==> src/rtl/btn_evt_pkg.sv <==
// Shared types for the push-button event path: queued event record and debounce FSM states.
package btn_evt_pkg;

  // Widest timestamp an event record can carry; narrower counters are zero-extended.
  localparam int unsigned TS_W_MAX = 32;

  typedef struct packed {
    logic [TS_W_MAX-1:0] ts;
    logic                long_press;
  } btn_evt_t;

  typedef enum logic [1:0] {
    IDLE,
    DB_PRESS,
    HELD,
    DB_REL
  } btn_state_e;

endpackage

==> src/rtl/event_fifo.sv <==
// Small synchronous FIFO of button events; head reads as zero while empty.
module event_fifo
  import btn_evt_pkg::*;
#(
  parameter int unsigned FIFO_DEPTH = 4
) (
  input  logic     clk,
  input  logic     rst,
  input  logic     push_i,
  input  btn_evt_t push_data_i,
  output logic     full_o,
  input  logic     pop_i,
  output logic     empty_o,
  output btn_evt_t head_o
);

  localparam int unsigned AW = $clog2(FIFO_DEPTH);

  btn_evt_t        mem_q [FIFO_DEPTH];
  logic [AW:0]     wr_ptr_q, wr_ptr_d;
  logic [AW:0]     rd_ptr_q, rd_ptr_d;
  logic            do_push, do_pop;

  // Extra pointer MSB distinguishes full from empty when the index bits match.
  assign empty_o = (wr_ptr_q == rd_ptr_q);
  assign full_o  = (wr_ptr_q[AW] != rd_ptr_q[AW]) &&
                   (wr_ptr_q[AW-1:0] == rd_ptr_q[AW-1:0]);

  assign do_pop  = pop_i && !empty_o;
  assign do_push = push_i && (!full_o || do_pop);

  always_comb begin
    wr_ptr_d = wr_ptr_q;
    rd_ptr_d = rd_ptr_q;
    if (do_push) wr_ptr_d = wr_ptr_q + 1'b1;
    if (do_pop)  rd_ptr_d = rd_ptr_q + 1'b1;
  end

  always_ff @(posedge clk or posedge rst) begin
    if (rst) begin
      wr_ptr_q <= '0;
      rd_ptr_q <= '0;
    end else begin
      wr_ptr_q <= wr_ptr_d;
      rd_ptr_q <= rd_ptr_d;
    end
  end

  always_ff @(posedge clk) begin
    if (do_push) mem_q[wr_ptr_q[AW-1:0]] <= push_data_i;
  end

  assign head_o = empty_o ? '0 : mem_q[rd_ptr_q[AW-1:0]];

endmodule

==> src/rtl/button_event_capture.sv <==
// Synchronizes and debounces one push-button, classifies each accepted press as
// short/long and queues a timestamped event for a valid/ready consumer.
module button_event_capture
  import btn_evt_pkg::*;
#(
  parameter logic [15:0] DEBOUNCE_CYCLES = 16'd50000,
  parameter logic [23:0] LONG_CYCLES     = 24'd5000000,
  parameter int unsigned TS_W            = 16,
  parameter int unsigned FIFO_DEPTH      = 4
) (
  input  logic            clk,
  input  logic            rst,
  input  logic            btn_in,
  output logic            evt_valid,
  input  logic            evt_ready,
  output logic [TS_W-1:0] evt_ts,
  output logic            evt_long,
  output logic            btn_level,
  output logic            overflow
);

  logic            sync1_q, sync2_q;
  logic            btn_s;
  logic [TS_W-1:0] ts_q, ts_d;
  btn_state_e      state_q;
  logic [15:0]     db_cnt_q;
  logic [23:0]     hold_cnt_q;
  logic [TS_W-1:0] press_ts_q;
  logic            btn_level_q;
  logic            overflow_q, overflow_d;
  logic            db_done, hold_sat;
  logic            evt_push, fifo_full, fifo_empty, fifo_pop;
  btn_evt_t        evt_new, fifo_head, unused_head;

  always_ff @(posedge clk or posedge rst) begin
    if (rst) begin
      sync1_q <= 1'b0;
      sync2_q <= 1'b0;
    end else begin
      sync1_q <= btn_in;
      sync2_q <= sync1_q;
    end
  end

  assign btn_s = sync2_q;

  assign ts_d = ts_q + TS_W'(1);

  always_ff @(posedge clk or posedge rst) begin
    if (rst) ts_q <= '0;
    else     ts_q <= ts_d;
  end

  assign db_done  = (db_cnt_q == DEBOUNCE_CYCLES - 16'd1);
  assign hold_sat = (hold_cnt_q == LONG_CYCLES);

  always_ff @(posedge clk or posedge rst) begin
    if (rst) begin
      state_q     <= IDLE;
      db_cnt_q    <= '0;
      hold_cnt_q  <= '0;
      press_ts_q  <= '0;
      btn_level_q <= 1'b0;
    end else begin
      case (state_q)
        IDLE: begin
          if (btn_s) begin
            state_q  <= DB_PRESS;
            db_cnt_q <= '0;
          end
        end
        DB_PRESS: begin
          if (!btn_s) begin
            state_q <= IDLE;
          end else if (db_done) begin
            state_q     <= HELD;
            press_ts_q  <= ts_q;
            hold_cnt_q  <= '0;
            btn_level_q <= 1'b1;
          end else begin
            db_cnt_q <= db_cnt_q + 16'd1;
          end
        end
        HELD: begin
          if (!hold_sat) hold_cnt_q <= hold_cnt_q + 24'd1;
          if (!btn_s) begin
            state_q  <= DB_REL;
            db_cnt_q <= '0;
          end
        end
        DB_REL: begin
          // Hold time keeps accruing through release bounce so a bounced press is one press.
          if (!hold_sat) hold_cnt_q <= hold_cnt_q + 24'd1;
          if (btn_s) begin
            state_q <= HELD;
          end else if (db_done) begin
            state_q     <= IDLE;
            btn_level_q <= 1'b0;
          end else begin
            db_cnt_q <= db_cnt_q + 16'd1;
          end
        end
        default: state_q <= IDLE;
      endcase
    end
  end

  assign evt_push           = (state_q == DB_REL) && !btn_s && db_done;
  assign evt_new.ts         = TS_W_MAX'(press_ts_q);
  assign evt_new.long_press = (hold_cnt_q >= LONG_CYCLES);

  assign fifo_pop = !fifo_empty && evt_ready;

  event_fifo #(
    .FIFO_DEPTH (FIFO_DEPTH)
  ) u_event_fifo (
    .clk         (clk),
    .rst         (rst),
    .push_i      (evt_push),
    .push_data_i (evt_new),
    .full_o      (fifo_full),
    .pop_i       (fifo_pop),
    .empty_o     (fifo_empty),
    .head_o      (fifo_head)
  );

  assign overflow_d = overflow_q | (evt_push && fifo_full && !fifo_pop);

  always_ff @(posedge clk or posedge rst) begin
    if (rst) overflow_q <= 1'b0;
    else     overflow_q <= overflow_d;
  end

  // Timestamp bits above TS_W are always zero in the queued record.
  assign unused_head = fifo_head;

  assign evt_valid = !fifo_empty;
  assign evt_ts    = fifo_head.ts[TS_W-1:0];
  assign evt_long  = fifo_head.long_press;
  assign btn_level = btn_level_q;
  assign overflow  = overflow_q;

endmodule

==> config.mk <==
export PLATFORM = ihp-sg13g2
export DESIGN_NAME = button_event_capture
export DESIGN_NICKNAME = d
export VERILOG_FILES = /design/src/rtl/btn_evt_pkg.sv /design/src/rtl/event_fifo.sv /design/src/rtl/button_event_capture.sv
export SDC_FILE = /design/constraint.sdc
export NUM_CORES = 1
export LEC_CHECK = 0
export BUFFER_PORTS_ARGS = -buffer_cell sg13g2_buf_2
export CAP_MARGIN = 30
export CORE_ASPECT_RATIO = 2
export CORE_UTILIZATION = 55
export CTS_CLUSTER_SIZE = 6
export DETAILED_ROUTE_END_ITERATION = 6
export PLACE_DENSITY = 0.78
export SLEW_MARGIN = 20
export SYNTH_ARGS = -nofsm -noshare
export SYNTH_HDL_FRONTEND = slang
export SYNTH_SLANG_ARGS = --single-unit
==> constraint.sdc <==
create_clock -name clk -period 2.05 [get_ports clk]
set_clock_uncertainty 0.15 [all_clocks]
set_input_delay 0.205 -clock clk [delete_from_list [all_inputs] [get_ports clk]]
set_output_delay 0.205 -clock clk [all_outputs]
set_load 0.01 [all_outputs]
==> ihp-sg13g2_excerpts/config.mk <==
# Some lines of ihp-sg13g2/config.mk
# The design's config.mk overrides what is set with ?=.
export DONT_USE_CELLS += \
sg13g2_lgcp_1 \
sg13g2_sighold \
sg13g2_slgcp_1 \
sg13g2_dfrbp_2
export MIN_ROUTING_LAYER    ?= Metal2
export MAX_ROUTING_LAYER    ?= Metal5
==> ihp-sg13g2_excerpts/tech.lef <==
# Some lines of ihp-sg13g2/lef/sg13g2_tech.lef
LAYER Metal2
  TYPE ROUTING ;
  DIRECTION VERTICAL ;
  PITCH 0.48 ;
  WIDTH 0.20 ;
END Metal2
LAYER Metal3
  TYPE ROUTING ;
  DIRECTION HORIZONTAL ;
  PITCH 0.42 ;
  WIDTH 0.20 ;
END Metal3
LAYER Metal4
  TYPE ROUTING ;
  DIRECTION VERTICAL ;
  PITCH 0.48 ;
  WIDTH 0.20 ;
END Metal4
LAYER Metal5
  TYPE ROUTING ;
  DIRECTION HORIZONTAL ;
  PITCH 0.42 ;
  WIDTH 0.20 ;
END Metal5
# Some lines of ihp-sg13g2/lef/sg13g2_stdcell.lef
SITE CoreSite
  CLASS CORE ;
  SIZE 0.48 BY 3.78 ;
END CoreSite
==> ihp-sg13g2_excerpts/setRC.tcl <==
# Some lines of ihp-sg13g2/setRC.tcl
# Resistance in kohm and capacitance in pF, per um of wire. Final timing uses extracted values instead.
set_layer_rc -layer Metal2 -resistance 2.53519E-03 -capacitance 1.69121E-04
set_layer_rc -layer Metal3 -resistance 1.54329E-03 -capacitance 1.82832E-04
set_layer_rc -layer Metal4 -resistance 6.31424E-04 -capacitance 1.66454E-04
set_layer_rc -layer Metal5 -resistance 6.84051E-04 -capacitance 8.57431E-05
set_wire_rc -signal -resistance 2.07259E-03 -capacitance 1.73072E-04
set_wire_rc -clock -resistance 2.48603E-03 -capacitance 1.44812E-04
==> ihp-sg13g2_excerpts/cells.lib <==
/* Excerpt of the cell library that the flow read, with its values unchanged. Cells: for some kinds
   of gate, the type with the most instances after synthesis of the first run. It also covers part
   of the worst setup path after layout of the first run. Delay tables are given for some arcs of
   that path, cut to the rows and columns near its slews and loads. Of an arc's conditions, only
   those that set its delay on the path are kept. Other cells, attributes and tables are omitted. */
/* ihp-sg13g2/lib/sg13g2_stdcell_typ_1p20V_25C.lib */
library (sg13g2_stdcell_typ_1p20V_25C) {
  delay_model : table_lookup;
  capacitive_load_unit (1,pf);
  leakage_power_unit : "1pW";
  time_unit : "1ns";
  voltage_unit : "1V";
  nom_temperature : 25;
  nom_voltage : 1.2;
  operating_conditions (sg13g2_stdcell_typ_1p20V_25C) {
    process : 1;
    temperature : 25;
    voltage : 1.2;
  }
  lu_table_template (TIMING_DELAY_7x7ds1) {
    variable_1 : input_net_transition;
    variable_2 : total_output_net_capacitance;
  }
  cell (sg13g2_and2_1) {
    area : 9.072;
    pin (X) {
      direction : "output";
      function : "(A*B)";
      max_capacitance : 0.3;
      timing () {
        related_pin : "B";
        timing_sense : positive_unate;
        timing_type : combinational;
        cell_fall (TIMING_DELAY_7x7ds1) {
          index_1 ("0.0186, 0.0966");
          index_2 ("0.001, 0.0234");
          values ( \
            "0.0614448, 0.117965", \
            "0.0973659, 0.155017" \
          );
        }
      }
    }
    pin (A) {
      direction : "input";
      capacitance : 0.00254256;
      rise_capacitance : 0.00254437;
      fall_capacitance : 0.00254074;
    }
    pin (B) {
      direction : "input";
      capacitance : 0.00253612;
      rise_capacitance : 0.0025895;
      fall_capacitance : 0.00248274;
    }
  }
  cell (sg13g2_buf_1) {
    area : 7.2576;
    cell_leakage_power : 110.317;
    pin (X) {
      direction : "output";
      function : "A";
      max_capacitance : 0.3;
      timing () {
        related_pin : "A";
        timing_sense : positive_unate;
        timing_type : combinational;
        cell_rise (TIMING_DELAY_7x7ds1) {
          index_1 ("0.174, 0.3294, 0.6408");
          index_2 ("0.0648, 0.108");
          values ( \
            "0.286279, 0.406452", \
            "0.317797, 0.437829", \
            "0.363637, 0.483223" \
          );
        }
      }
    }
    pin (A) {
      direction : "input";
      capacitance : 0.00226339;
      rise_capacitance : 0.00229273;
      fall_capacitance : 0.00223405;
    }
  }
  cell (sg13g2_buf_2) {
    area : 9.072;
    pin (X) {
      direction : "output";
      function : "A";
      max_capacitance : 0.6;
      timing () {
        related_pin : "A";
        timing_sense : positive_unate;
        timing_type : combinational;
        cell_fall (TIMING_DELAY_7x7ds1) {
          index_1 ("0.0186, 0.0966");
          index_2 ("0.001, 0.0468, 0.078");
          values ( \
            "0.0610477, 0.122568, 0.157706", \
            "0.0973287, 0.160149, 0.195372" \
          );
        }
      }
    }
    pin (A) {
      direction : "input";
      capacitance : 0.00261926;
      rise_capacitance : 0.002663;
      fall_capacitance : 0.00257552;
    }
  }
  cell (sg13g2_dfrbpq_1) {
    area : 48.9888;
    cell_leakage_power : 510.516;
    pin (Q) {
      direction : "output";
      function : "IQ";
      max_capacitance : 0.3;
      timing () {
        related_pin : "CLK";
        timing_sense : non_unate;
        timing_type : rising_edge;
        cell_rise (TIMING_DELAY_7x7ds1) {
          index_1 ("0.0186, 0.0966");
          index_2 ("0.0234, 0.039, 0.0648, 0.108");
          values ( \
            "0.221556, 0.264872, 0.336742, 0.456284", \
            "0.259702, 0.303134, 0.374646, 0.494267" \
          );
        }
      }
    }
    pin (CLK) {
      direction : "input";
      capacitance : 0.00276968;
      rise_capacitance : 0.00296935;
      fall_capacitance : 0.00253673;
    }
    pin (D) {
      direction : "input";
      capacitance : 0.00141962;
      rise_capacitance : 0.00140953;
      fall_capacitance : 0.00142972;
    }
    pin (RESET_B) {
      direction : "input";
      capacitance : 0.00508666;
      rise_capacitance : 0.00509659;
      fall_capacitance : 0.00507838;
    }
    ff (IQ,IQN) {
      clear : "RESET_B'";
      clocked_on : "CLK";
      next_state : "D";
    }
  }
  cell (sg13g2_mux2_1) {
    area : 18.144;
    cell_leakage_power : 246.339;
    pin (X) {
      direction : "output";
      function : "(!S*A0)+(S*A1)";
      max_capacitance : 0.3;
    }
    pin (A0) {
      direction : "input";
      capacitance : 0.00278055;
      rise_capacitance : 0.00282301;
      fall_capacitance : 0.00273808;
    }
    pin (A1) {
      direction : "input";
      capacitance : 0.00288461;
      rise_capacitance : 0.0029269;
      fall_capacitance : 0.00284232;
    }
    pin (S) {
      direction : "input";
      capacitance : 0.00505031;
      rise_capacitance : 0.00509659;
      fall_capacitance : 0.00500403;
    }
  }
  cell (sg13g2_mux4_1) {
    area : 38.1024;
    pin (X) {
      direction : "output";
      function : "(A0*(!S0*!S1))+(A1*(S0*!S1))+(A2*(!S0*S1))+(A3*(S0*S1))";
      max_capacitance : 0.3;
      timing () {
        related_pin : "S0";
        timing_sense : negative_unate;
        timing_type : combinational;
        when : "(A2 * !A3 * S1)";
        cell_fall (TIMING_DELAY_7x7ds1) {
          index_1 ("0.3294, 0.6408");
          index_2 ("0.001, 0.0234, 0.039");
          values ( \
            "0.296848, 0.377372, 0.417106", \
            "0.352369, 0.433161, 0.472763" \
          );
        }
      }
    }
    pin (A0) {
      direction : "input";
      capacitance : 0.0027824;
      rise_capacitance : 0.00282588;
      fall_capacitance : 0.00273892;
    }
    pin (A1) {
      direction : "input";
      capacitance : 0.00275974;
      rise_capacitance : 0.00280055;
      fall_capacitance : 0.00271894;
    }
    pin (A2) {
      direction : "input";
      capacitance : 0.00278105;
      rise_capacitance : 0.0028228;
      fall_capacitance : 0.0027393;
    }
    pin (A3) {
      direction : "input";
      capacitance : 0.00284281;
      rise_capacitance : 0.00288339;
      fall_capacitance : 0.00280222;
    }
    pin (S0) {
      direction : "input";
      capacitance : 0.00824878;
      rise_capacitance : 0.00983066;
      fall_capacitance : 0.0066669;
    }
    pin (S1) {
      direction : "input";
      capacitance : 0.00501805;
      rise_capacitance : 0.0050733;
      fall_capacitance : 0.0049628;
    }
  }
  cell (sg13g2_nor2_1) {
    area : 7.2576;
    cell_leakage_power : 82.9235;
    pin (Y) {
      direction : "output";
      function : "!(A+B)";
      max_capacitance : 0.3;
    }
    pin (A) {
      direction : "input";
      capacitance : 0.00304068;
      rise_capacitance : 0.00301218;
      fall_capacitance : 0.00306918;
    }
    pin (B) {
      direction : "input";
      capacitance : 0.00291906;
      rise_capacitance : 0.00299277;
      fall_capacitance : 0.00284534;
    }
  }
  cell (sg13g2_xnor2_1) {
    area : 14.5152;
    cell_leakage_power : 194.767;
    pin (Y) {
      direction : "output";
      function : "!(A^B)";
      max_capacitance : 0.3;
    }
    pin (A) {
      direction : "input";
      capacitance : 0.00562179;
      rise_capacitance : 0.00565498;
      fall_capacitance : 0.0055886;
    }
    pin (B) {
      direction : "input";
      capacitance : 0.00508831;
      rise_capacitance : 0.00510961;
      fall_capacitance : 0.00506701;
    }
  }
}
**After elaboration in Yosys (flattened, before gate mapping)**

Memory sizes are Yosys's and may differ from the RTL's.
Cells that the tools add are included.

- Memories: 1
- Output and inout port bits: 20
- Flip-flop bits (word level): 84
- Memory bits (writable): 68

Memory list:

| name | depth | bits a word | read ports | clocked after memory_dff | wr ports | RTL line | source |
|---|---|---|---|---|---|---|---|
| u_event_fifo.mem_q | 4 | 17 | 1 | 0 | 1 | event_fifo.sv:19 | `btn_evt_t mem_q [FIFO_DEPTH];` |

- Eq/ne operators: 17
- Add/sub/neg operators: 5
- Bitwise logic cells: 1
- Reductions and logical operators: 22
- Order comparisons: 1
- Muxes and demuxes: 25

Operators by type and width:

| cell | number |
|---|---|
| 16-bit 2-to-1 mux | 5 |
| 24-bit 2-to-1 mux | 3 |
| 16-bit case mux with 4 select lines | 1 |
| 24-bit case mux with 2 select lines | 1 |
| 16-bit by 1-bit adder with 16-bit output, second input constant | 2 |
| 24-bit by 1-bit adder with 24-bit output, second input constant | 1 |
| 24-bit by 23-bit == test with 1-bit output, second input constant | 1 |
| 24-bit by 23-bit >= comparator with 1-bit output, second input constant | 1 |
| 17-bit 2-to-1 mux | 1 |
| 16-bit == test, second input constant | 1 |
| 2-bit inequality test, second input constant | 7 |
| 2-bit 2-to-1 mux | 6 |
| 4-bit AND reduction | 3 |
| 1-bit logical AND | 8 |
| 2-bit case mux with 4 select lines | 1 |
| 3-bit by 1-bit adder with 3-bit output, second input constant | 2 |
| 1-bit 2-to-1 mux | 6 |
| 3-bit inequality test, second input constant | 2 |
| 5-bit AND reduction | 1 |
| 2-bit == test, second input constant | 2 |
| 1-bit logical NOT | 4 |
| 2-bit nonzero test | 2 |
| 3-bit == test | 1 |
| 3-bit AND reduction | 1 |
| other kinds (8) | 8 |

**Longest topological paths before layout**

Gate-level depths: netlist of the first run.

- Depth in word-level cells: 8
- Gate-level depth with buffers: 8
- Depth with buffers taken out: 5

**Modules after synthesis**

Synthesis of the first run repeated with hierarchy kept, for this count alone.

- Cells, all modules: 773
- Area, all modules: 18762.7 µm²

Modules (own cells, without submodules):

| module | area each (µm²) | instances | cells an instance |
|---|---|---|---|
| event_fifo | 11848.0 | 1 | 394 |
| button_event_capture | 6914.7 | 1 | 379 |

**Least setup slack after synthesis of the first run**

OpenSTA, ideal clock, no wires.

- Kind: register to register
- Start point: register db_cnt_q[0]
- End point: memory u_event_fifo.mem_q[3][10] (netlist name)
- Library setup time: 122 ps
- Data required time: 1778 ps
- Path slack: 438 ps
- Clock period less this slack: 1612 ps
- Cell stages (with the launch flop): 9
- Arrival: 1340 ps
- Cells stage by stage: dfrbpq_1 > nand4_1 > buf_4 > nor3_1 > nand4_1 > nor4_2 > buf_8 > buf_16 > mux2_1

- Longest elaborated chain between the ends: 5

Ends and longest elaborated chain:

| element | RTL line | source |
|---|---|---|
| start, declared | button_event_capture.sv:26 | `logic [15:0] db_cnt_q;` |
| start signal, assigned | button_event_capture.sv:81 | `db_cnt_q <= db_cnt_q + 16'd1;` |
| start signal, assigned | button_event_capture.sv:100 | `db_cnt_q <= db_cnt_q + 16'd1;` |
| 16-bit == test | button_event_capture.sv:54 | `assign db_done = (db_cnt_q == DEBOUNCE_CYCLES - 16'd1);` |
| 1-bit logical AND | button_event_capture.sv:108 | `assign evt_push = (state_q == DB_REL) && !btn_s && db_done;` |
| 1-bit logical AND | event_fifo.sv:30 | `assign do_push = push_i && (!full_o \|\| do_pop);` |
| 1-bit 2-to-1 mux | event_fifo.sv:50 | `if (do_push) mem_q[wr_ptr_q[AW-1:0]] <= push_data_i;` |
| 1-bit 2-to-1 mux (not written as such) | event_fifo.sv:50 |  |
| end, declared | event_fifo.sv:19 |  |

Every way passes these cells.

**Final worst setup path of the first run**

- Start point: register u_event_fifo.rd_ptr_q[0]
- End point: output evt_ts[14]

- Longest elaborated chain between the ends: 2

Ends and longest elaborated chain:

| element | RTL line | source |
|---|---|---|
| start, declared | event_fifo.sv:21 | `logic [AW:0] rd_ptr_q, rd_ptr_d;` |
| start signal, assigned | event_fifo.sv:45 | `rd_ptr_q <= rd_ptr_d;` |
| memory read 4 x 17 bit or 3-bit == test (tied branches) | n/a |  |
| 17-bit 2-to-1 mux (*) | event_fifo.sv:53 | `assign head_o = empty_o ? '0 : mem_q[rd_ptr_q[AW-1:0]];` |
| end, declared | button_event_capture.sv:16 | `output logic [TS_W-1:0] evt_ts,` |

Every way passes the cells marked *; elsewhere a longest branch is shown, timed or not.

**Use of the excerpt's cells after synthesis of the first run**

Instances and area:

| library cell | number | area of all instances (µm²) |
|---|---|---|
| dfrbpq_1 | 152 | 7446.3 |
| mux2_1 | 89 | 1614.8 |
| nor2_1 | 39 | 283.0 |
| xnor2_1 | 31 | 450.0 |
| buf_1 | 29 | 210.5 |
| and2_1 | 18 | 163.3 |
| mux4_1 | 17 | 647.7 |
| buf_2 | 4 | 36.3 |
| types not in the excerpt (24) | 223 | 2431.3 |
| all cells | 602 | 13283.2 |

**Cell delays on the worst setup path of the routed design of the first run**

Loads are pin plus wire capacitance. Wire resistance can move a delay away from a plain table lookup.

- Kind: register to output
- Clock arrival at the launching flip-flop: 0.3640 ns

Arcs:

| library cell | pins | edge in and out | wire delay to the input (ns) | input slew (ns) | fanout | output load (pF) | arc delay (ns) | output arrival (ns) |
|---|---|---|---|---|---|---|---|---|
| dfrbpq_1 | CLK to Q | rise to rise | 0.0000 | 0.0253 | 8 | 0.0612 | 0.3296 | 0.6937 |
| buf_1 | A to X | rise to rise | 0.0002 | 0.2517 | 8 | 0.1037 | 0.4082 | 1.1020 |
| mux4_1 | S0 to X | rise to fall | 0.0040 | 0.4243 | 1 | 0.0045 | 0.3263 | 1.4324 |
| and2_1 | B to X | fall to fall | 0.0000 | 0.0505 | 1 | 0.0041 | 0.0841 | 1.5164 |
| buf_2 | A to X | fall to fall | 0.0000 | 0.0269 | 1 | 0.0135 | 0.0816 | 1.5981 |

- Arrival: 1.5983 ns
- Data required time: 1.6950 ns
- Path slack: 0.0967 ns

==> impl_metrics.toml, run 1 <==
[power_and_ir_drop]
power_per_cell_area_mw_per_mm2 = 524
p_total_uw = 8100
static-leakage-power_uw = 0.625
vdd_drop_max_uv = 4110

[worst_setup_path]
worstPathMaxFanout = 8
timing.critical_path.to_type = "output port"
crit_slowest_cell = "buf_1"
sequence_of_cells_on_the_critical_path = "buf_1 > mux4_1 > and2_1 > buf_2"
cp_data_required_time_ps = 1690
cp_data_arrival_time_ps = 1600
worst_path_largest_cell_delay_ps = 410
timing_worst_setup_path_type = "flip-flop to output port"
start_kind = "flip-flop"

[sta]
report.final.hold_viol_count = 0
min_period_over_period_pct = 95.3
setup_repair_after_global_routing_missed_its_margin = "no"
max_slew_margin_pct = 83.1
layout_setup_ws_ps = 96.7
final.setup.tns_ps = 0
timing.final.setup_violations = 0
drv_fanout = 1
maxSlewViolCount = 0
worstMarginPinSlew_ps = 424
clock_period_minus_final_worst_setup_slack_ps = 1950
fmax_mhz = 512

[floorplanning]
fp.dieArea_mm2 = 0.0369
die-height_um = 255
placementRows = 57
initial_core_util_pct = 56.3
die_x_um = 145
io-pin-count = 24
well_tap_count = 0
coreArea_mm2 = 0.0236

[layout]
filler_cell_count = 1033
design.final.nets = 757
ff_latch_area_mm2 = 0.00745
layout.cells.most_common = "dfrbpq_1"
layout_common_cells = "152 x dfrbpq_1, 89 x mux2_1, 68 x tiehi, 44 x buf_1, 39 x nor2_1"
areaGrowthSynthToFinish_pct = 16.4
area_of_combinational_cells_with_multiple_inputs_mm2 = 0.00521
antennaDiodeCount = 0
layout.cell_area.non_filler_mm2 = 0.0155
post_route_cells_drive_above_1_share_pct = 10.7

[place]
i_o_buffers = 23
place_worst_setup_slack_ps = 186
gp_congestion = 0.465
dpl_cell_area_mm2 = 0.0138
half_perimeter_wire_length_of_the_detailed_placement_result_um = 15000

[cts]
path_clk_slew_ps = 30
cts.root.buffer_cell = "buf_8"
clock_tree_from_tritoncts = "built"
cts-buffers-inserted = 49
total_clock_sinks = 152
max-clock-path-buffers = 3
h-tree-depth = 5
insertion_delay_ps = 360

[global_route]
global_route_total_usage_across_every_layer_pct = 7.90
grt_max_degree = 17
grt.overflow.total = 0
grt_first_pass_wirelength_um = 33500
grt_antenna_before_repair = 0
vias_in_the_first_global_route = 4870

[job]
cap_violations = 0

[drt]
drt_pre_antenna_iters = 4
post_drt_wl_per_cell_um = 27.3
via_per_inst = 6.36
drt_wl_total_um = 20700
routed-via-count = 4827
dr.max_layer_used = "Metal4"
metal2_length_um = 13000
post_detailed_route_count_of_antenna_violating_nets = 0
drtIter0Drc = 229
drcViolationCount = 0
metal4RoutedLength_um = 640
metal3WireLength_um = 7070

[synth]
synth_area_leaders = "dfrbpq_1 56%, mux2_1 12%, mux4_1 4.9%"
syn-cell-area_mm2 = 0.0133
synth_top_area_cell = "dfrbpq_1"
ys_seq_area_share_pct = 56.1
ys_ff_latch = 152
synth_largest_type_area_fraction_pct = 56.1
synth-warning-count = 1
postSynthAreaPerCell_um2 = 22.1
synth_cell_types = 32
syn-instance-count = 602

[run_status]
failing_checks = "fanout limit"
outcome = "finished, violations left"

[worst_hold_path]
min-delay-path-class = "flip-flop to flip-flop"
-- cells in the mapped netlist, drive strengths merged --
cell type,number
a21o,22
a21oi,8
and2,18
and3,3
and4,7
buf,41
dfrbpq,152
inv,24
mux2,89
mux4,17
nand2,28
nand2b,3
nand3,16
nand3b,2
nand4,22
nor2,39
nor2b,4
nor3,23
nor4,12
o21ai,10
or2,3
or3,4
or4,2
tiehi,1
xnor2,31
xor2,21
-- state kept, by name, indices dropped and copies added (netlist names) --
register	flops
u_event_fifo.mem_q	68
hold_cnt_q	24
overflow	1
btn_s	1
state_q	2
btn_level	1
sync1_q	1
ts_q	16
u_event_fifo.wr_ptr_q	3
u_event_fifo.rd_ptr_q	3
db_cnt_q	16
press_ts_q	16
-- metrics by stage --
step | util (%) | hold slack (ps) | std cells
floorplan | - | 33.6 | 669
global placement | 58.7 | 34.5 | 696
detailed placement | 58.7 | 40.0 | 696
CTS | 65.5 | 47.1 | 756
global route | 65.6 | 54.6 | 759
finish | 65.6 | 44.4 | 759
-- power by group --
group,total [uW],internal [uW],switching (uW)
registers,4130,4070,56.7
logic,649,420,229
clock network,3330,2320,1000
-- path summary, 6_finish.rpt --
path / from / to / slack [ps] / depth (start not counted)
setup / recovery: u_event_fifo.rd_ptr_q[0]$_DFFE_PP0P_ / evt_ts[14] / 100 / 4
min in group asynchronous: rst / ts_q[0]$_DFF_PP0_ / 360 / 3
max in group asynchronous: rst / hold_cnt_q[19]$_DFFE_PP0P_ / 810 / 5
hold reg to reg: sync1_q$_DFF_PP0_ / btn_s$_DFF_PP0_ / 40 / 0
hold / removal: sync1_q$_DFF_PP0_ / btn_s$_DFF_PP0_ / 40 / 0
setup reg to reg: db_cnt_q[0]$_DFFE_PP0P_ / u_event_fifo.mem_q[0][4]$_DFFE_PP_ / 170 / 6
-- timing repair --
action,4_1_cts,5_1_grt
hold endpoints to repair,6,0
resized for setup,0,0
setup buffers,0,3
hold buffers,3,0
endpoints found under the setup margin,0,15
-- worst max-delay path, delay by kind of cell, from the launching register on --
family	cells	cell delay, ps
flip-flops	1	330
buffers and inverters	2	490
multiplexers	1	330
AND/OR/NAND/NOR	1	80
-- metal layers --
metal / GRT usage (%) / vias to the layer above
Metal5: 0 / -
Metal4: 0.224 / 0
Metal3: 9.39 / 116
Metal2: 23.9 / 2218
Metal1: - / 2493
-- area by class of cell --
cell class,instances,share of cell area (%)
Tie cell,68,3.19
Sequential cell,152,48.2
Clock buffer,49,9.73
Clock inverter,8,0.282
Inverter,24,0.927
Timing Repair Buffer,74,4.00
Multi-Input combinational cell,384,33.7
-- logic make-up (layout without fill, tap and decap cells) --
kind of cell / after synthesis / after routing / share of synthesized area (%)
and+or+nand+nor: 186 / 186 / 13.2
DFF: 152 / 152 / 56.1
muxes: 106 / 106 / 17.0
buffers and inverters: 65 / 155 / 4.64
xor gates and xnor gates: 52 / 52 / 5.68
AOI/OAI and AO/OA: 40 / 40 / 3.33
other: 1 / 68 / 0.0546
No activity file was read; power rests on OpenSTA's default activity.
==> run 2, diff against run 1 <==
ABC_AREA = 1   (was default)
RECOVER_POWER = 100   (was default)
==> impl_metrics.toml, run 2 <==
[run_status]
outcome = "finished, violations left"
failing_checks = "fanout limit"

[cts]
path_clk_slew_ps = 20
clock_tree_from_tritoncts = "built"
max-clock-path-buffers = 3
total_clock_sinks = 152
h-tree-depth = 5
cts-buffers-inserted = 49
cts.root.buffer_cell = "buf_8"
insertion_delay_ps = 370

[synth]
synth_top_area_cell = "dfrbpq_1"
postSynthAreaPerCell_um2 = 16.0
ys_dominant_reg_cell = "dfrbpq_1"
ys_ff_latch = 152
yosys-top-cells-count = "152 x dfrbpq_1, 137 x nand2_1, 117 x o21ai_1"
ys_seq_area_share_pct = 57.9
synth_area_leaders = "dfrbpq_1 58%, o21ai_1 8.3%, nand2_1 7.7%"
synth_cell_types = 25
syn-cell-area_mm2 = 0.0129
synth_largest_type_area_fraction_pct = 57.9
synth_most_common_cell = "dfrbpq_1"
synth-warning-count = 1
syn-instance-count = 803

[worst_setup_path]
worstPathMaxFanout = 8
worst_path_largest_cell_delay_ps = 210
timing_worst_setup_path_type = "flip-flop to output port"
crit_slowest_cell = "dfrbpq_1"
timing.critical_path.to_type = "output port"
worst_r2r_path_depth = 9
total_buffers_and_inverters_traversed_by_the_critical_path = 4
cp_top_family = "buffers and inverters"
cp_data_arrival_time_ps = 1540
start_kind = "flip-flop"
sequence_of_cells_on_the_critical_path = "inv_1 > nor2_1 > buf_2 > buf_1 > a221oi_1 > nor2_1 > buf_2"
cp_data_required_time_ps = 1690
critical_path_depth = 7

[layout]
antennaDiodeCount = 0
largest_register_ffs = 68
layout.cells.most_common = "dfrbpq_1"
design.final.nets = 991
post_layout_nonfiller_instances = 993
post_route_cells_drive_above_1_share_pct = 6.75
layout_common_cells = "152 x dfrbpq_1, 138 x nand2_1, 117 x o21ai_1, 108 x inv_1, 84 x buf_1"
layout.core_utilization_pct = 67.6
filler_cell_count = 1091
areaGrowthSynthToFinish_pct = 19.7

[sta]
final.setup.tns_ps = 0
setup_repair_after_global_routing_missed_its_margin = "no"
max_slew_margin_pct = 87.2
worstMarginPinSlew_ps = 320
fmax_mhz = 529
clock_period_minus_final_worst_setup_slack_ps = 1890
maxSlewViolCount = 0
drv_fanout = 1
min_period_over_period_pct = 92.3
report.final.hold_viol_count = 0
timing.final.setup_violations = 0

[drt]
via_per_inst = 5.93
drtIter0Drc = 366
post_drt_wl_per_cell_um = 22.4
post_detailed_route_count_of_antenna_violating_nets = 0
drcViolationCount = 0
routed-via-count = 5888
drt_wl_total_um = 22200
drt_pre_antenna_iters = 5

[floorplanning]
io-pin-count = 24
placementRows = 56
initial_core_util_pct = 56.5
die_x_um = 143
fp.dieArea_mm2 = 0.0359
die-height_um = 251
well_tap_count = 0
coreArea_mm2 = 0.0228

[power_and_ir_drop]
vdd_drop_max_uv = 8350
static-leakage-power_uw = 0.552
power_per_cell_area_mw_per_mm2 = 535

[place]
half_perimeter_wire_length_of_the_detailed_placement_result_um = 16200
gp_congestion = 0.451
post-place-cells = 927
i_o_buffers = 23

[global_route]
global_route_total_usage_across_every_layer_pct = 8.76
grt_first_pass_wirelength_um = 36000
grt_antenna_before_repair = 0
grt_max_degree = 17
vias_in_the_first_global_route = 5655
grt.overflow.total = 0

[worst_hold_path]
min-delay-path-class = "input pin to asynchronous set/reset pin"

[job]
cap_violations = 0
## run 2: worst paths after layout
kind	startpoint	to	slack (ps)
setup / recovery	u_event_fifo.rd_ptr_q[1]$_DFFE_PP0P_	evt_ts[9]	160
hold / removal	rst	db_cnt_q[12]$_DFFE_PP0P_	10
setup reg to reg	db_cnt_q[9]$_DFFE_PP0P_	u_event_fifo.mem_q[2][12]$_DFFE_PP_	210
hold reg to reg	sync1_q$_DFF_PP0_	btn_s$_DFF_PP0_	40
max in group asynchronous	rst	ts_q[12]$_DFF_PP0_	1110
min in group clk	sync1_q$_DFF_PP0_	btn_s$_DFF_PP0_	40
## run 2: report_power, final
part | switching, uW | internal [uW] | total, uW
registers | 46.2 | 4110 | 4160
clock network | 1020 | 2320 | 3340
logic | 481 | 244 | 725
## run 2: cell type report
| class | count | area, um2 | area share, % |
|---|---|---|---|
| Clock buffer | 49 | 1500 | 9.78 |
| Sequential cell | 152 | 7450 | 48.4 |
| Multi-Input combinational cell | 514 | 4550 | 29.6 |
| Clock inverter | 8 | 43.5 | 0.283 |
| Inverter | 100 | 544 | 3.54 |
| Timing Repair Buffer | 102 | 804 | 5.22 |
| Tie cell | 68 | 494 | 3.21 |
## run 2: repair_timing
| item | 4_1_cts | 5_1_grt |
|---|---|---|
| endpoints found under the setup margin | 0 | 54 |
| resized for setup | 0 | 4 |
| endpoints found under the hold margin | 5 | 0 |
| hold buffers | 2 | 0 |
| setup buffers | 0 | 7 |
## run 2: routing by layer
layer,wire (um),track usage (%),up-vias
Metal3,7620,10.7,166
Metal1,-,-,3085
Metal5,0,0,-
Metal2,13700,25.7,2637
Metal4,963,0.151,0
## run 2: stage by stage
step | power, uW | instance area [um2] | setup slack (ps) | hold slack (ps)
floorplan | 4640 | 13300 | 32.5 | 33.6
global placement | 4930 | 13800 | 293 | 37.2
detailed placement | 4930 | 13800 | 201 | 34.2
CTS | 8270 | 15400 | 40.6 | 5.70
global route | 8490 | 15400 | 8.45 | -0.446
finish | 8220 | 15400 | 159 | 10.1
## run 2: cell families after synthesis
group,count (synthesis),share of synthesized area [%]
DFF,152,57.9
buffers and inverters,136,6.45
and+or+nand+nor,318,20.1
other,1,0.0565
AOI/OAI and AO/OA,176,13.2
xor gates and xnor gates,20,2.26
==> run 3, diff against run 2 <==
CORE_UTILIZATION = 60   (was 55)
PLACE_DENSITY = 0.81   (was 0.78)
clock period = 2 ns   (was 2.05 ns; I/O delays follow)
==> impl_metrics.toml, run 3 (synthesis gave the netlist of run 2 again) <==
[run_status]
outcome = "finished, violations left"
failing_checks = "fanout limit"

[power_and_ir_drop]
p_total_uw = 8520
static-leakage-power_uw = 0.448
power_per_cell_area_mw_per_mm2 = 549
vdd_drop_max_uv = 8940

[drt]
drt_pre_antenna_iters = 5
post_detailed_route_count_of_antenna_violating_nets = 0
post_drt_wl_per_cell_um = 23.4
drt_wl_total_um = 23400
routed-via-count = 6086
drtIter0Drc = 407
drcViolationCount = 0
via_per_inst = 6.09

[global_route]
globalRoutemetal4Util_pct = 0.223
metal3_layer_usage_reported_by_global_route_pct = 10.9
grt.overflow.total = 0
grt.busiest_layer = "Metal2"
grt_max_degree = 17
global_route_total_usage_across_every_layer_pct = 9.77
grt_antenna_before_repair = 0
grt_first_pass_wirelength_um = 37600
metal2_usage_pct = 30.7
vias_in_the_first_global_route = 5897

[place]
gp_congestion = 0.449
i_o_buffers = 23
half_perimeter_wire_length_of_the_detailed_placement_result_um = 17000
dpl_cell_area_mm2 = 0.0139
place_worst_setup_slack_ps = 207

[worst_hold_path]
min-delay-path-class = "flip-flop to flip-flop"
hold_path.startpoint = "sync1_q$_DFF_PP0_"
worst_hold_end = "btn_s$_DFF_PP0_"
min_path_cells = 0

[worst_setup_path]
cp_data_arrival_time_ps = 1540
worst_r2r_path_depth = 10
worst_path_largest_cell_delay_ps = 240
worstPathMaxFanout = 8
timing_worst_setup_path_type = "flip-flop to output port"
cp_data_required_time_ps = 1650
timing.critical_path.to_type = "output port"
total_buffers_and_inverters_traversed_by_the_critical_path = 4
reg2reg_slack_ps = 180
r2r_start = "db_cnt_q[9]$_DFFE_PP0P_"
sequence_of_cells_on_the_critical_path = "buf_2 > buf_2 > buf_2 > o21ai_1 > a21oi_1 > a221oi_1 > nor2_1 > buf_2"
crit_slowest_cell = "dfrbpq_2"
start_kind = "flip-flop"
cp_top_family = "buffers and inverters"
worst_path_most_repeated_cell = "buf_2"
rr_endpoint = "u_event_fifo.mem_q[3][10]$_DFFE_PP_"

[floorplanning]
io-pin-count = 24
well_tap_count = 0
fp.dieArea_mm2 = 0.0335
initial_core_util_pct = 61.0
placementRows = 54
coreArea_mm2 = 0.0211
die-height_um = 242
die_x_um = 139

[sta]
min_period_over_period_pct = 94.3
maxSlewViolCount = 0
layout_setup_ws_ps = 114
fmax_mhz = 530
worstMarginPinSlew_ps = 300
clock_period_minus_final_worst_setup_slack_ps = 1890
drv_fanout = 1
timing.final.setup_violations = 0
report.final.hold_viol_count = 0
max_slew_margin_pct = 88.0

[layout]
layout_common_cells = "151 x dfrbpq_1, 137 x nand2_1, 117 x o21ai_1, 107 x inv_1, 73 x buf_1"
post_route_cells_drive_above_1_share_pct = 9.40
largest_register_ffs = 68
areaGrowthSynthToFinish_pct = 20.9
layout.core_utilization_pct = 73.8
design.final.nets = 998
layout.cells.most_common = "dfrbpq_1"
antennaDiodeCount = 0
filler_cell_count = 910
layout.cell_area.non_filler_mm2 = 0.0155

[cts]
cts-buffers-inserted = 49
h-tree-depth = 5
cts.root.buffer_cell = "buf_8"
clock_tree_from_tritoncts = "built"
max-clock-path-buffers = 3
total_clock_sinks = 152
insertion_delay_ps = 360
path_clk_slew_ps = 20

[job]
cap_violations = 0
[run 3: changes by cell type in the layout (fill, tap and decap cells not counted), moves of 2 or more]
cell    previous run  this run
buf_1             84        73
buf_2             13        29
nor2_1            71        68
nor2_2             0         3
nor3_1            38        36
nor3_2             2         4
[run 3: worst max path at each step]
stage	depth (start not counted)	end	slack [ps]	from
global placement	10	u_event_fifo.mem_q[3][10]$_DFFE_PP_	280	db_cnt_q[9]$_DFFE_PP0P_
global route	11	u_event_fifo.mem_q[3][13]$_DFFE_PP_	-50	db_cnt_q[13]$_DFFE_PP0P_
finish	8	evt_ts[11]	110	u_event_fifo.rd_ptr_q[0]$_DFFE_PP0P_
detailed placement	9	u_event_fifo.mem_q[1][12]$_DFFE_PP_	210	db_cnt_q[0]$_DFFE_PP0P_
floorplan	8	ts_q[15]$_DFF_PP0_	480	ts_q[1]$_DFF_PP0_
CTS	8	evt_ts[11]	10	u_event_fifo.rd_ptr_q[1]$_DFFE_PP0P_
[run 3: per-stage QoR]
stage          TNS [ps]  hold WS, ps  cells
2_1_floorplan         0         33.6    870
3_3_place_gp          0         37.0    935
3_5_place_dp          0         39.1    935
4_1_cts               0         46.0    995
5_1_grt            -153         49.5   1000
6_report              0         44.2   1000
[run 3: where the power goes]
part	internal [uW]	total [uW]	switching (uW)
clock	2380	3410	1030
sequential	4220	4280	59.2
combinational	297	830	532
[run 3: layer usage]
layer,share of wire [%],up-vias,wire length [um]
Metal5,0,-,0
Metal4,5.6,0,1300
Metal3,32,232,7480
Metal2,62,2754,14600
Metal1,-,3100,-
[run 3: final cells by class]
cell class	instances	area [um2]	share of cell area, %
tie cells	68	494	3.18
repair buffers	109	909	5.85
clock buffers	49	1500	9.68
clock inverters	8	43.5	0.280
inverters	100	546	3.51
multi-input cells	514	4590	29.6
flip-flops and latches	152	7450	47.9
[run 3: repair_timing]
action                                 in CTS  in global routing
setup buffers                               0                  5
pin swaps                                   0                  2
endpoints found under the hold margin       8                  0
setup endpoints to repair                   9                 22
hold buffers                                3                  0
gates resized for setup                     5                  6
